<file path="config.mk">
export PLATFORM = ihp-sg13g2
export DESIGN_NAME = bank_sel_arbiter_flat
export DESIGN_NICKNAME = d
export VERILOG_FILES = /design/src/rtl/bank_sel_arb_pkg.sv /design/src/rtl/bank_sel_arbiter_if.sv /design/src/rtl/bank_sel_decode.sv /design/src/rtl/bank_sel_arbiter.sv /design/src/flat_wrapper.sv
export SDC_FILE = /design/constraint.sdc
export NUM_CORES = 1
export LEC_CHECK = 0
export BUFFER_PORTS_ARGS = -buffer_cell sg13g2_buf_2
export CORE_AREA = 20 20 83 86
export CTS_CLUSTER_SIZE = 7
export DETAILED_ROUTE_END_ITERATION = 8
export DIE_AREA = 0 0 103 106
export PLACE_DENSITY = 0.52
export SYNTH_ARGS = -nofsm -noshare
export SYNTH_HDL_FRONTEND = slang
export SYNTH_SLANG_ARGS = --single-unit
</file>
<file path="constraint.sdc">
create_clock -name clk -period 1.53 [get_ports clk]
set_input_delay 0.306 -clock clk [delete_from_list [all_inputs] [get_ports clk]]
set_output_delay 0.306 -clock clk [all_outputs]
set_load 0.01 [all_outputs]
</file>
<file path="src/rtl/bank_sel_arb_pkg.sv">
// -----------------------------------------------------------------------------
// bank_sel_arb_pkg
// Shared definitions for the bank select arbiter:
//   NUM_REQ / IDX_W  : requester count and index width
//   arb_state_e      : arbiter FSM states
//   pick_t, rr_pick  : rotating-priority pick (winning index plus found flag)
// -----------------------------------------------------------------------------
package bank_sel_arb_pkg;

  localparam int NUM_REQ = 4;
  localparam int IDX_W   = 2;

  typedef enum logic [1:0] {
    IDLE    = 2'd0,
    GRANT   = 2'd1,
    RELEASE = 2'd2
  } arb_state_e;

  typedef struct packed {
    logic             found;
    logic [IDX_W-1:0] idx;
  } pick_t;

  // Search eligible starting at ptr and moving upward mod NUM_REQ. The loop
  // runs from the farthest offset down to offset 0, so the closest set bit to
  // ptr is the last one written and therefore wins.
  function automatic pick_t rr_pick(input logic [NUM_REQ-1:0] eligible,
                                    input logic [IDX_W-1:0]   ptr);
    pick_t            res;
    logic [IDX_W-1:0] cand;
    res = '0;
    for (int k = NUM_REQ - 1; k >= 0; k--) begin
      cand = ptr + IDX_W'(k);
      if (eligible[cand]) begin
        res.found = 1'b1;
        res.idx   = cand;
      end
    end
    return res;
  endfunction

endpackage

</file>
<file path="src/rtl/bank_sel_arbiter_if.sv">
// -----------------------------------------------------------------------------
// bank_sel_arbiter_if
// Request/grant bundle between the access engines and the arbiter.
//   req        : per-requester level request (driven by requesters)
//   gnt        : one-hot registered grant
//   gnt_valid  : any grant active
//   gnt_idx    : binary index of current/last owner
//   bank_sel_n : active-low one-hot bank select
//   timeout    : one-cycle pulse on a forced revoke
// Modports: master = requester side, slave = arbiter side.
// -----------------------------------------------------------------------------
interface bank_sel_arbiter_if;
  import bank_sel_arb_pkg::*;

  logic [NUM_REQ-1:0] req;
  logic [NUM_REQ-1:0] gnt;
  logic               gnt_valid;
  logic [IDX_W-1:0]   gnt_idx;
  logic [NUM_REQ-1:0] bank_sel_n;
  logic               timeout;

  modport master (
    output req,
    input  gnt, gnt_valid, gnt_idx, bank_sel_n, timeout
  );

  modport slave (
    input  req,
    output gnt, gnt_valid, gnt_idx, bank_sel_n, timeout
  );
endinterface

</file>
<file path="src/rtl/bank_sel_decode.sv">
// -----------------------------------------------------------------------------
// bank_sel_decode
// Turns a registered owner index plus valid into the active-low one-hot bank
// select; all ones when no owner is valid.
//   idx_i    : registered owner index
//   valid_i  : registered "grant active"
//   sel_n_o  : active-low one-hot select
// -----------------------------------------------------------------------------
module bank_sel_decode
  import bank_sel_arb_pkg::*;
(
  input  logic [IDX_W-1:0]   idx_i,
  input  logic               valid_i,
  output logic [NUM_REQ-1:0] sel_n_o
);

  for (genvar gi = 0; gi < NUM_REQ; gi++) begin : g_sel
    assign sel_n_o[gi] = ~(valid_i && (idx_i == IDX_W'(gi)));
  end

endmodule

</file>
<file path="src/rtl/bank_sel_arbiter.sv">
// -----------------------------------------------------------------------------
// bank_sel_arbiter
// Round-robin owner of a single 4-way bank select with break-before-make: every
// ownership change passes through one all-deselected RELEASE cycle.
//   clk  : rising-edge clock
//   rst  : asynchronous active-high reset
//   bus  : bank_sel_arbiter_if.slave (req in; gnt, gnt_valid, gnt_idx,
//          bank_sel_n, timeout out)
// Parameter HOLD_MAX: grant hold limit (1..255), only meaningful when the
// optional timeout is compiled in with BANK_SEL_ARB_TIMEOUT_EN. Without it a
// grant is held until the owner drops req, and timeout is tied low.
// -----------------------------------------------------------------------------
module bank_sel_arbiter
  import bank_sel_arb_pkg::*;
#(
  parameter int HOLD_MAX = 16
) (
  input  logic                clk,
  input  logic                rst,
  bank_sel_arbiter_if.slave   bus
);

  if ((HOLD_MAX < 1) || (HOLD_MAX > 255)) begin : g_hold_max_range
    $error("bank_sel_arbiter: HOLD_MAX must be within 1..255");
  end

  arb_state_e         state_q, state_d;
  logic [NUM_REQ-1:0] gnt_q, gnt_d;
  logic [IDX_W-1:0]   idx_q, idx_d;
  logic [IDX_W-1:0]   ptr_q, ptr_d;
  logic [NUM_REQ-1:0] mask_q;
  pick_t              pick;

`ifdef BANK_SEL_ARB_TIMEOUT_EN
  logic [NUM_REQ-1:0] mask_d;
  logic [7:0]         hold_q, hold_d;
  logic               timeout_q, timeout_d;
`else
  assign mask_q = '0;
`endif

  assign pick = rr_pick(bus.req & ~mask_q, ptr_q);

  always_comb begin
    state_d = state_q;
    gnt_d   = gnt_q;
    idx_d   = idx_q;
    ptr_d   = ptr_q;
`ifdef BANK_SEL_ARB_TIMEOUT_EN
    // A masked offender is released from the mask once its req is seen low.
    mask_d    = mask_q & bus.req;
    hold_d    = hold_q;
    timeout_d = 1'b0;
`endif
    case (state_q)
      IDLE, RELEASE: begin
        gnt_d = '0;
        if (pick.found) begin
          state_d = GRANT;
          gnt_d   = NUM_REQ'(1) << pick.idx;
          idx_d   = pick.idx;
`ifdef BANK_SEL_ARB_TIMEOUT_EN
          hold_d  = '0;
`endif
        end else begin
          state_d = IDLE;
        end
      end
      GRANT: begin
        if (!bus.req[idx_q]) begin
          state_d = RELEASE;
          gnt_d   = '0;
          ptr_d   = idx_q + IDX_W'(1);
`ifdef BANK_SEL_ARB_TIMEOUT_EN
        end else if (hold_q == 8'(HOLD_MAX - 1)) begin
          // hold_q counts from 0 in the first grant cycle, so this edge ends
          // the HOLD_MAX-th cycle of ownership.
          state_d       = RELEASE;
          gnt_d         = '0;
          ptr_d         = idx_q + IDX_W'(1);
          timeout_d     = 1'b1;
          mask_d[idx_q] = 1'b1;
        end else begin
          hold_d = hold_q + 8'd1;
`endif
        end
      end
      default: begin
        state_d = IDLE;
        gnt_d   = '0;
      end
    endcase
  end

  always_ff @(posedge clk or posedge rst) begin
    if (rst) begin
      state_q <= IDLE;
      gnt_q   <= '0;
      idx_q   <= '0;
      ptr_q   <= '0;
    end else begin
      state_q <= state_d;
      gnt_q   <= gnt_d;
      idx_q   <= idx_d;
      ptr_q   <= ptr_d;
    end
  end

`ifdef BANK_SEL_ARB_TIMEOUT_EN
  always_ff @(posedge clk or posedge rst) begin
    if (rst) begin
      mask_q    <= '0;
      hold_q    <= '0;
      timeout_q <= 1'b0;
    end else begin
      mask_q    <= mask_d;
      hold_q    <= hold_d;
      timeout_q <= timeout_d;
    end
  end
  assign bus.timeout = timeout_q;
`else
  assign bus.timeout = 1'b0;
`endif

  assign bus.gnt       = gnt_q;
  assign bus.gnt_valid = |gnt_q;
  assign bus.gnt_idx   = idx_q;

  bank_sel_decode u_decode (
    .idx_i   (idx_q),
    .valid_i (|gnt_q),
    .sel_n_o (bus.bank_sel_n)
  );

endmodule

</file>
<file path="src/flat_wrapper.sv">
// flat-port wrapper written by rule: the top's interface ports become plain ports
module bank_sel_arbiter_flat import bank_sel_arb_pkg::*;
#(
  parameter int HOLD_MAX = 16
)
  (clk, rst, bus_req, bus_gnt, bus_gnt_valid, bus_gnt_idx, bus_bank_sel_n, bus_timeout);
  bank_sel_arbiter_if bus_i ();
  input  logic clk;
  input  logic rst;
  input wire logic [$bits(bus_i.req)-1:0] bus_req;
  output wire logic [$bits(bus_i.gnt)-1:0] bus_gnt;
  output wire logic [$bits(bus_i.gnt_valid)-1:0] bus_gnt_valid;
  output wire logic [$bits(bus_i.gnt_idx)-1:0] bus_gnt_idx;
  output wire logic [$bits(bus_i.bank_sel_n)-1:0] bus_bank_sel_n;
  output wire logic [$bits(bus_i.timeout)-1:0] bus_timeout;
  assign bus_i.req = bus_req;
  assign bus_gnt = bus_i.gnt;
  assign bus_gnt_valid = bus_i.gnt_valid;
  assign bus_gnt_idx = bus_i.gnt_idx;
  assign bus_bank_sel_n = bus_i.bank_sel_n;
  assign bus_timeout = bus_i.timeout;
  bank_sel_arbiter #(.HOLD_MAX(HOLD_MAX)) u_core (.clk(clk), .rst(rst), .bus(bus_i));
endmodule
</file>
# Word level (Yosys, flattened, before mapping)
# Index checks and enable logic that the tools add are counted.
dict set report op_classes {
  addsub 4
  order_cmp 5
  n_eq_ne 6
  n_shift 1
  n_mux 20
  n_bitwise 5
  reduce_logical 10
}
# cell n
set ops {}
lappend ops {{less-than comparator 2 x 3 -> 1 bit (second input constant)} 5}
lappend ops {{2-to-1 mux 3 bit} 4}
lappend ops {{binary-select mux 1 bit (select 2 bit)} 5}
lappend ops {{2-to-1 mux 4 bit} 2}
lappend ops {{case mux 4 bit (2 select lines)} 1}
lappend ops {{equality test 2 bit (second input constant)} 3}
lappend ops {{2-to-1 mux 1 bit} 6}
lappend ops {{inverter 1 bit} 5}
lappend ops {{adder 2 x 1 -> 2 bit (second input constant)} 2}
lappend ops {{adder 2 bit (second input constant)} 2}
lappend ops {{equality test 2 x 1 -> 1 bit (second input constant)} 2}
lappend ops {{logical AND 1 bit} 4}
lappend ops {{zero test 2 bit} 2}
lappend ops {{case mux 2 bit (2 select lines)} 1}
lappend ops {{AND reduction 2 bit} 2}
lappend ops {{OR reduction 4 bit} 1}
lappend ops {{left shift 1 x 2 -> 4 bit (first input constant)} 1}
lappend ops {{2-to-1 mux 2 bit} 1}
lappend ops {{inequality test 2 bit (second input constant)} 1}
lappend ops {{OR reduction 2 bit} 1}
dict set report totals {
  register_bits 10
  input_bits 6
  out_inout_bits 12
  word_cells 55
}

# Logic depth before layout (Yosys ltp)
# Gate-level depths: netlist of the first run.
dict set report logic_depth {
  depth_word 10
  mapped_depth 5
  mapped_depth_nobuf 4
}

# Hierarchy
# Synthesis of the first run repeated with hierarchy kept, for this count alone.
dict set report unflattened {
  cells_unflattened 61
  area_unflattened_um2 997.9
}
# mod n_inst cells_each area_per_inst_um2 seq_area_each_um2
set modules_own_cells {}
lappend modules_own_cells {bank_sel_arbiter 1 56 947.1 489.9}
lappend modules_own_cells {bank_sel_decode 1 5 50.8 0.0}

# Worst setup path before layout of the first run
# Ideal clock, no wire load.
dict set report synth_timing {
  kind {register to output}
  startpoint {register u_core.gnt_q[3], in the netlist u_core.bus.gnt[3]}
  endpoint {output bus_bank_sel_n[1]}
  arrival_time_ps 610
  required_ps 1224
  setup_slack_ps 614
  path_stages_with_launch 4
  n_path_buf 0
  cell_sequence {dfrbpq_1 -> or4_1 -> and2_1 -> nand2_1}
}
dict set report synth_between {
  elab_chain_cells 3
}
# item line_no
set synth_lines {}
lappend synth_lines {{from (decl)} bank_sel_arbiter.sv:28} ;# logic [NUM_REQ-1:0] gnt_q, gnt_d;
lappend synth_lines {{from (signal assigned)} bank_sel_arbiter.sv:103} ;# gnt_q <= gnt_d;
lappend synth_lines {{OR reduction 4 bit} --}
lappend synth_lines {{net bus_gnt_valid} flat_wrapper.sv:12} ;# output wire logic [$bits(bus_i.gnt_valid)-1:0] bus_gnt_valid;
lappend synth_lines {{logical AND 1 bit} bank_sel_decode.sv:18} ;# assign sel_n_o[gi] = ~(valid_i && (idx_i == IDX_W'(gi)));
lappend synth_lines {{inverter 1 bit} bank_sel_decode.sv:18}
lappend synth_lines {{to (decl)} flat_wrapper.sv:14} ;# output wire logic [$bits(bus_i.bank_sel_n)-1:0] bus_bank_sel_n;
# The timed path passes the listed nets, and every way through them passes these cells.

# Final worst setup path of the first run
dict set report layout_timing {
  startpoint {register u_core.gnt_q[0], in the netlist u_core.bus.gnt[0]}
  endpoint {output bus_bank_sel_n[1]}
}
dict set report layout_between {
  elab_chain_cells 3
}
# item line_no
set layout_lines {}
lappend layout_lines {{OR reduction 4 bit} bank_sel_arbiter.sv:132} ;# .valid_i (|gnt_q),
lappend layout_lines {{logical AND 1 bit} bank_sel_decode.sv:18}
lappend layout_lines {{inverter 1 bit} bank_sel_decode.sv:18}
# No other way between the ends.

==> flow_summary_export.csv, run 1 <==
group,metric,value,unit
status,status,"finished, final reports clean",
pwr,power_density,995,nW/µm²
clocking,cts_tree,"done",
global_route,grt_pass1_wl,3150,µm
sta,finalCritPeriodShare,76.5,%
sta,drv_fanout,0,
sta,slew-limit-headroom,92.4,%
setup_path,end_kind,"output pin",
pwr,p_clk_share,7.7,%
clocking,ctsResizeCount,0,
pwr,intPower,0.000809,W
clocking,cts.sinks,10,
yosys,synth_top_area_cell,"dfrbpq_1",
sta,finalClockSkew,0.000653,ns
setup_path,rr_startpoint,"u_core.bus.gnt_idx[0]",
setup_path,critPathRequiredTime,1.22,ns
detailed_routing,routedWlPerCell,23.9,µm
detailed_routing,totalWireLength,1910,µm
hold_path,min_path_type,"register to register",
clocking,clk_latency,0.16,ns
setup_path,cp_max_fo,4,
pwr,power_frac_seq,51.6,%
setup_path,critical_path_class,"register to output pin",
die,initial_utilization,26.8,%
setup_path,slowest_stage,"or4_1",
clocking,clkTransAtPathRegs,0.05,ns
detailed_routing,antenna_left,0,
global_route,antenna_found_initial,0,
yosys,synth_area_leaders,"dfrbpq_1 (48%), o21ai_1 (5.4%), a21oi_1 (4.5%)",
global_route,grt_start_max_net_pins,8,
yosys,synth_cell_type_count,23,
detailed_routing,drc,0,
yosys,yosys_warnings,1,
setup_path,max_stage_delay,0.26,ns
final_layout,num-fill-cells,255,
die,rows,16,
clocking,cts_buffer_depth,2,
setup_path,worstPathCellList,"or4_1 -> and2_1 -> nand2_1 -> buf_2",
detailed_routing,drt_first_pass_iters,4,
global_route,grt_usage,2.61,%
yosys,synth_seq_cells,10,
sta,tns,0,ns
yosys,yosysMostFrequentCell,"dfrbpq_1",
global_route,grt_overflow_total,0,
place,numPortBuffers,16,
detailed_routing,vias,462,
pwr,leakage,168,nW
pwr,power_switching,0.000353,W
setup_path,startpoint,"u_core.bus.gnt[0]",
yosys,yosys.area.top_type_share,48.4,%
sta,hold_slack,0.307,ns
setup_path,cp-start-kind,"register",
sta,clock.fmax,855,MHz
sta,worst_pin_slew,0.190,ns
clocking,cts_setup_buffers,0,
global_route,grt_pass1_vias,524,
sta,setup_viol,0,
clocking,htree_levels,1,
die,die_w,103,µm
die,core_area,3770,µm²
detailed_routing,first_iter_violations,24,
sta,rsz0062_at_grt,"no",
job,drv_cap,0,
die,fp.dieH,106,µm
pwr,p_sw_share,30.3,%
die,die_area,10900,µm²
sta,min_period,1.17,ns
die,io_pins,18,
sta,maxSlewViolCount,0,
pwr,ir_worst_vdd,2.39,mV
clocking,cts_buffers,3,
detailed_routing,vias_per_cell,5.78,
final_layout,diodes,0,
yosys,synth.avg_cell_area,16.6,µm²
yosys,syn_area,1010,µm²
die,nWellTaps,0,
yosys,ys.flop_type,"dfrbpq_1",
place,routabilityCongestion,0.511,
final_layout,areaGrowthSynthToFinish,15.4,%
sta,hold_viol,0,
setup_path,crit_arrival,0.86,ns
hold_path,min-delay-start,"u_core.bus.gnt[1]",
pwr,comb_power_share,40.7,%
clocking,ctsHoldBuffers,0,
clocking,root_buffer,"buf_2",
final_layout,final_nets,88,
pwr,finalPower,0.00116,W
final_layout,multiInputGateArea,463,µm²
yosys,synth_nets,67,
place,dp_hpwl,1610,µm
final_layout,drive_above_1_share,27.5,%
yosys,synthCells,61,
yosys,synth-seq-area-share,48.4,%
final_layout,ff_latch_area,490,µm²
yosys,ys_top_cells_by_count,"dfrbpq_1 (10), o21ai_1 (6), a21oi_1 (5), nand2b_1 (5)",
==> layout by cell type, fill, tap and decap left out <==
| master | n |
|---|---|
| buf_2 | 19 |
| dfrbpq_1 | 10 |
| o21ai_1 | 6 |
| nand2b_1 | 5 |
| a21oi_1 | 5 |
| nand3_1 | 4 |
| nor2_1 | 4 |
| inv_1 | 4 |
| nand2_1 | 4 |
| nand3b_1 | 2 |
| nor2b_1 | 2 |
| nor2b_2 | 2 |
| and2_1 | 2 |
| buf_1 | 2 |
| a21o_1 | 1 |
| a221oi_1 | 1 |
| or3_1 | 1 |
| mux4_1 | 1 |
| or2_1 | 1 |
| xnor2_1 | 1 |
| or4_1 | 1 |
| mux2_2 | 1 |
| tielo | 1 |
==> metrics by stage <==
stage / instances / area (µm²) / util [%] / setup WS (ns)
final: 80 / 1170 / 31.0 / 0.360
after global routing: 80 / 1170 / 31.0 / 0.299
after CTS: 80 / 1170 / 31.0 / 0.350
after detailed placement: 77 / 1140 / 30.2 / 0.538
after global placement: 77 / 1140 / 30.2 / 0.517
after floorplan: 61 / 1010 / - / 0.614
==> path summary, 6_finish.rpt <==
| check | endpoint | slack, ns | depth (start not counted) |
|---|---|---|---|
| setup reg to reg | u_core.bus.gnt[2] | 0.63 | 4 |
| hold reg to reg | u_core.bus.gnt[1] | 0.31 | 2 |
| setup / recovery | bus_bank_sel_n[1] | 0.36 | 4 |
| min in group asynchronous | u_core.bus.gnt_idx[1] | 0.43 | 2 |
| hold / removal | u_core.bus.gnt[1] | 0.31 | 2 |
| max in group asynchronous | u_core.state_q[0] | 0.87 | 3 |
==> cells by family after synthesis <==
| family | share of synthesized area [%] |
|---|---|
| and+or+nand+nor | 26.0 |
| AOI/OAI and AO/OA | 12.5 |
| DFF | 48.4 |
| buffers and inverters | 5.20 |
| muxes | 5.73 |
| xor gates and xnor gates | 1.43 |
| other | 0.717 |
==> power by group through the flow <==
| stage | logic, W | registers (W) | clock network [W] |
|---|---|---|---|
| finish | 0.000473 | 0.000600 | 0.0000896 |
| global route | 0.000526 | 0.000620 | 0.000101 |
| CTS | 0.000483 | 0.000605 | 0.0000928 |
| detailed placement | 0.000484 | 0.000609 | 0 |
| global placement | 0.000478 | 0.000611 | 0 |
| floorplan | 0.000328 | 0.000591 | 0 |
==> sequential cells by signal, indices dropped and copies added, names as in the netlist <==
signal and count:
u_core.bus.gnt 4, u_core.bus.gnt_idx 2, u_core.ptr_q 2, u_core.state_q 2
==> worst max-delay path, delay by kind of cell (launching register included) <==
| family | cells | cell delay [ns] |
|---|---|---|
| and+or+nand+nor | 3 | 0.42 |
| DFF | 1 | 0.20 |
| buffers and inverters | 1 | 0.09 |
==> metal layers <==
layer | part of all wire (%) | vias to the layer above | routed length, µm | global-route usage (%)
Metal1 | - | 252 | - | -
Metal2 | 47 | 206 | 893 | 6.30
Metal3 | 51 | 4 | 983 | 4.41
Metal4 | 1.7 | 0 | 33 | 0
Metal5 | 0 | - | 0 | 0
==> area by class of cell <==
class	instances	share of cell area [%]
clock buffer	3	2.33
inverter	4	1.86
multi-input combinational	44	39.6
sequential	10	41.9
tie	1	0.621
timing repair buffer	18	13.7
No activity file was read; power rests on OpenSTA's default activity.
==> run 2, diff against run 1 <==
Clock period 1.53 ns to 1.2 ns, I/O delays scaled along.
==> run 2 against run 1 <==
Power grew 27%. Sequential share of layout area is the same. Largest power group unchanged. Critical path depth unchanged. Combinational power grew 29%. Cell area stayed put. Via count up 2.6%. Highest routed layer unchanged. Clock skew about the same.
==> flow_summary_export.csv, run 2 (synthesized netlist as in run 1, its figures left out) <==
group,metric,value,unit
status,status,"finished, final reports clean",
die,fp.dieH,106,µm
setup_path,max_stage_delay,0.25,ns
detailed_routing,antenna_left,0,
sta,rsz0062_at_grt,"no",
global_route,antenna_found_initial,0,
final_layout,num-fill-cells,261,
place,numPortBuffers,16,
place,placed_area,1140,µm²
sta,worst_pin_slew,0.197,ns
global_route,grt_start_max_net_pins,9,
global_route,grt_pass1_vias,508,
setup_path,crit_arrival,0.85,ns
die,die_area,10900,µm²
detailed_routing,first_iter_violations,14,
die,die_w,103,µm
setup_path,cp_max_fo,4,
detailed_routing,drc,0,
clocking,cts.sinks,10,
die,core_area,3770,µm²
final_layout,drive_above_1_share,27.5,%
clocking,ctsResizeCount,0,
final_layout,areaGrowthSynthToFinish,15.4,%
final_layout,final_cell_area,1170,µm²
setup_path,critPathTopFamily,"simple AND/OR/NAND/NOR gates",
final_layout,layout_commonest_cell,"buf_2",
sta,maxSlewViolCount,0,
setup_path,end_kind,"output pin",
pwr,power_density,1270,nW/µm²
setup_path,worstPathCellList,"or4_1 -> and2_1 -> nand2_1 -> buf_2",
clocking,htree_levels,1,
clocking,root_buffer,"buf_2",
clocking,cts_buffers,3,
detailed_routing,totalWireLength,1960,µm
sta,setup_viol,0,
clocking,cts_buffer_depth,2,
detailed_routing,vias_per_cell,5.93,
sta,hold_viol,0,
final_layout,diodes,0,
setup_path,startpoint,"u_core.bus.gnt[3]",
detailed_routing,drt_first_pass_iters,3,
setup_path,slowest_stage,"or4_1",
die,nWellTaps,0,
clocking,cts_tree,"done",
job,drv_cap,0,
hold_path,min_path_type,"register to register",
global_route,grt_pass1_wl,3070,µm
setup_path,reg2reg_depth,4,
hold_path,min-delay-start,"u_core.bus.gnt[2]",
die,io_pins,18,
pwr,ir_worst_vdd,5.23,mV
detailed_routing,routedWlPerCell,24.5,µm
final_layout,final_nets,88,
final_layout,largest_reg_flops,4,
setup_path,crit_buf_inv,1,
sta,tns,0,ns
global_route,grt_overflow_total,0,
sta,clock.fmax,919,MHz
setup_path,cp.depth,4,
place,routabilityCongestion,0.511,
setup_path,critPathRequiredTime,0.96,ns
place,dp_hpwl,1590,µm
final_layout,layout_common_cells,"buf_2 (19), dfrbpq_1 (10), o21ai_1 (6), nand2b_1 (5), a21oi_1 (5)",
sta,drv_fanout,0,
detailed_routing,vias,474,
sta,min_period,1.09,ns
hold_path,hold_path_depth,2,
global_route,grt_usage,2.61,%
clocking,clkTransAtPathRegs,0.05,ns
die,rows,16,
setup_path,critical_path_class,"register to output pin",
clocking,clk_latency,0.16,ns
die,initial_utilization,26.8,%
pwr,leakage,167,nW
clocking,cts_setup_buffers,0,
setup_path,reg2reg_slack,0.33,ns
setup_path,cp-start-kind,"register",
clocking,ctsHoldBuffers,0,
sta,slew-limit-headroom,92.1,%
setup_path,rr_startpoint,"u_core.ptr_q[0]",
sta,finalClockSkew,0.000575,ns
sta,finalCritPeriodShare,90.6,%
-- run 2: cell counts in the layout (fill, tap and decap cells not counted) --
No cell type changed its count.
-- run 2: final timing paths --
kind,endpoint
worst max-delay path,bus_bank_sel_n[1]
worst min-delay path,u_core.bus.gnt[2]
worst max register to register,u_core.bus.gnt_idx[0]
worst min register to register,u_core.bus.gnt[2]
max in group asynchronous,u_core.state_q[0]
min in group asynchronous,u_core.bus.gnt[2]
-- run 2: final cells by class --
cell class              instances  area [µm²]  share of cell area, %
inverters                       4        21.8                   1.86
clock buffers                   3        27.2                   2.33
tie cells                       1        7.26                  0.621
multi-input cells              44         463                   39.6
flip-flops and latches         10         490                   41.9
repair buffers                 18         160                   13.7
-- run 2: per-stage QoR --
step	utilization, %	std cells	hold slack, ns	total power (W)	setup slack (ns)
after floorplan	-	61	0.294	0.00117	0.337
after CTS	31.0	80	0.314	0.00150	0.102
after detailed placement	30.2	77	0.298	0.00139	0.262
after global routing	31.0	80	0.328	0.00158	0.0412
after global placement	30.2	77	0.301	0.00139	0.266
final	31.0	80	0.310	0.00148	0.112
-- run 2: routing by layer --
metal / vias to the layer above / share of wire [%] / wire, µm / global-route usage [%]
Metal1: 252 / - / - / -
Metal2: 220 / 47 / 918 / 5.98
Metal3: 2 / 52 / 1030 / 4.64
Metal4: 0 / 0.77 / 15 / 0
Metal5: - / 0 / 0 / 0
-- run 2: worst register-to-register path: stages, from the launching register on --
cell and delay (ns):
dfrbpq_1 0.22, nand2b_1 0.10, nand3b_1 0.11, a21oi_1 0.18, mux2_2 0.14
-- run 2: power breakdown --
| group | switching, W | internal (W) | total, W |
|---|---|---|---|
| registers | 0.0000946 | 0.000661 | 0.000756 |
| logic | 0.000291 | 0.000320 | 0.000611 |
| clock network | 0.0000648 | 0.0000497 | 0.000115 |
| total | 0.000450 | 0.00103 | 0.00148 |
==> run 3, diff against run 2 <==
Settings changed: BUFFER_PORTS_ARGS -buffer_cell sg13g2_buf_2 to -buffer_cell sg13g2_buf_1, PLACE_DENSITY 0.52 to 0.54.
Clock period 1.2 ns to 1 ns, I/O delays scaled along.
==> run 3 against run 2 <==
Sequential cell count unchanged. Non-clock buffer count increased by 3. First-iteration DRC count grew 79%. Die area unchanged. Sequential share of layout area is 0.14 points lower. Count of clock-buffer cells in the layout unchanged. Utilization up 0.34 points. Power is 23% higher. Global-route usage did not move. Wire length down 0.15%. Clock power up 17%. Largest cell class unchanged.
==> flow_summary_export.csv, run 3 (synthesized netlist as in run 1, its figures left out) <==
group,metric,value,unit
clocking,cts_buffer_depth,2,
setup_path,rr_startpoint,"u_core.bus.gnt_idx[0]",
job,drv_cap,0,
sta,slew-limit-headroom,92.1,%
sta,hold_viol,0,
setup_path,startpoint,"u_core.bus.gnt[0]",
hold_path,min-delay-start,"u_core.bus.gnt[3]",
setup_path,max_stage_delay,0.22,ns
setup_path,cp-start-kind,"register",
clocking,htree_levels,1,
final_layout,drive_above_1_share,16.9,%
place,routabilityCongestion,0.511,
setup_path,end_kind,"output pin",
die,die_w,103,µm
clocking,clk_latency,0.15,ns
pwr,ir_worst_vdd,6.21,mV
sta,setup_viol,0,
detailed_routing,metal2Wirelength,885,µm
detailed_routing,drt_first_pass_iters,2,
status,status,"finished, final reports clean",
sta,min_period,0.994,ns
die,die_area,10900,µm²
detailed_routing,totalWireLength,1960,µm
setup_path,cp_max_fo,3,
detailed_routing,vias_per_cell,5.84,
die,nWellTaps,0,
place,numPortBuffers,16,
final_layout,layout_commonest_cell,"buf_1",
global_route,grt_overflow_total,0,
sta,tns,0,ns
sta,hold_slack,0.317,ns
global_route,antenna_found_initial,0,
die,rows,16,
pwr,finalPower,0.00182,W
final_layout,areaGrowthSynthToFinish,16.7,%
global_route,grt_usage,2.61,%
detailed_routing,drc,0,
global_route,grt_pass1_vias,532,
clocking,cts.sinks,10,
place,dp_hpwl,1650,µm
detailed_routing,routedWlPerCell,23.6,µm
final_layout,final_cell_area,1180,µm²
die,core_area,3770,µm²
detailed_routing,antenna_left,0,
sta,worst_pin_slew,0.197,ns
sta,drv_fanout,0,
detailed_routing,wl_metal3,1070,µm
global_route,grt_start_max_net_pins,9,
detailed_routing,vias,485,
die,initial_utilization,26.8,%
final_layout,largest_reg_flops,4,
final_layout,layout_common_cells,"buf_1 (15), buf_2 (8), dfrbpq_1 (8), o21ai_1 (6)",
detailed_routing,wl_metal4,2,µm
pwr,power_density,1540,nW/µm²
sta,finalCritPeriodShare,99.4,%
final_layout,num-fill-cells,262,
sta,finalClockSkew,0.00173,ns
detailed_routing,first_iter_violations,25,
sta,rsz0062_at_grt,"yes",
clocking,clkTransAtPathRegs,0.05,ns
hold_path,min_path_type,"register to register",
final_layout,diodes,0,
clocking,cts_tree,"done",
sta,setup_ws,0.00608,ns
final_layout,final_nets,91,
pwr,leakage,164,nW
place,post-place-ws,0.0529,ns
place,placed_area,1110,µm²
setup_path,slowest_stage,"or4_1",
clocking,root_buffer,"buf_2",
setup_path,worstPathCellList,"or4_1 -> buf_4 -> nand3_1 -> buf_2",
die,fp.dieH,106,µm
setup_path,critPathTopFamily,"simple AND/OR/NAND/NOR gates",
die,io_pins,18,
setup_path,crit_arrival,0.79,ns
setup_path,critPathRequiredTime,0.80,ns
setup_path,critical_path_class,"register to output pin",
sta,maxSlewViolCount,0,
setup_path,crit_buf_inv,2,
clocking,cts_buffers,3,
global_route,grt_pass1_wl,3170,µm
clocking,ctsHoldBuffers,0,
sta,clock.fmax,1010,MHz
==> run 3: final timing paths <==
path / endpoint / slack (ns) / cells past startpoint
setup / recovery: bus_bank_sel_n[3] / 0.006 / 4
hold / removal: u_core.bus.gnt[3] / 0.32 / 2
setup reg to reg: u_core.bus.gnt[3] / 0.16 / 4
hold reg to reg: u_core.bus.gnt[3] / 0.32 / 2
max in group asynchronous: u_core.bus.gnt[0] / 0.49 / 3
min in group asynchronous: u_core.ptr_q[0] / 0.34 / 2
==> run 3: through the flow <==
stage | instances | util (%)
2_1_floorplan | 61 | -
5_1_grt | 83 | 31.3
3_5_place_dp | 77 | 29.5
4_1_cts | 83 | 31.3
3_3_place_gp | 77 | 29.5
6_report | 83 | 31.3
==> run 3: layout make-up <==
| type | instances | area, µm² | area share, % |
|---|---|---|---|
| sequential | 10 | 494 | 41.8 |
| inverter | 4 | 21.8 | 1.84 |
| tie | 1 | 7.26 | 0.614 |
| timing repair buffer | 21 | 169 | 14.3 |
| multi-input combinational | 44 | 463 | 39.2 |
| clock buffer | 3 | 27.2 | 2.30 |
==> run 3: power by group <==
part / switching [W] / internal [W] / total, W
registers: 0.000105 / 0.000800 / 0.000905
clock network: 0.0000745 / 0.0000595 / 0.000134
logic: 0.000380 / 0.000404 / 0.000784
==> run 3: timing repair <==
action | in CTS | in global routing
pin swaps | 1 | 2
setup buffers | 3 | 0
resized for setup | 6 | 0
setup endpoints to repair | 2 | 5
==> run 3: worst register-to-register path, stage by stage (launching register included) <==
cell and delay, ns:
dfrbpq_1 0.20, mux4_1 0.24, nor2b_2 0.13, nand3_1 0.09, o21ai_1 0.05
==> run 3: metal layers <==
metal	global-route usage [%]	up-vias	share of wire, %
Metal5	0	-	0
Metal4	0	0	0.10
Metal3	4.67	2	55
Metal2	5.93	225	45
Metal1	-	258	-
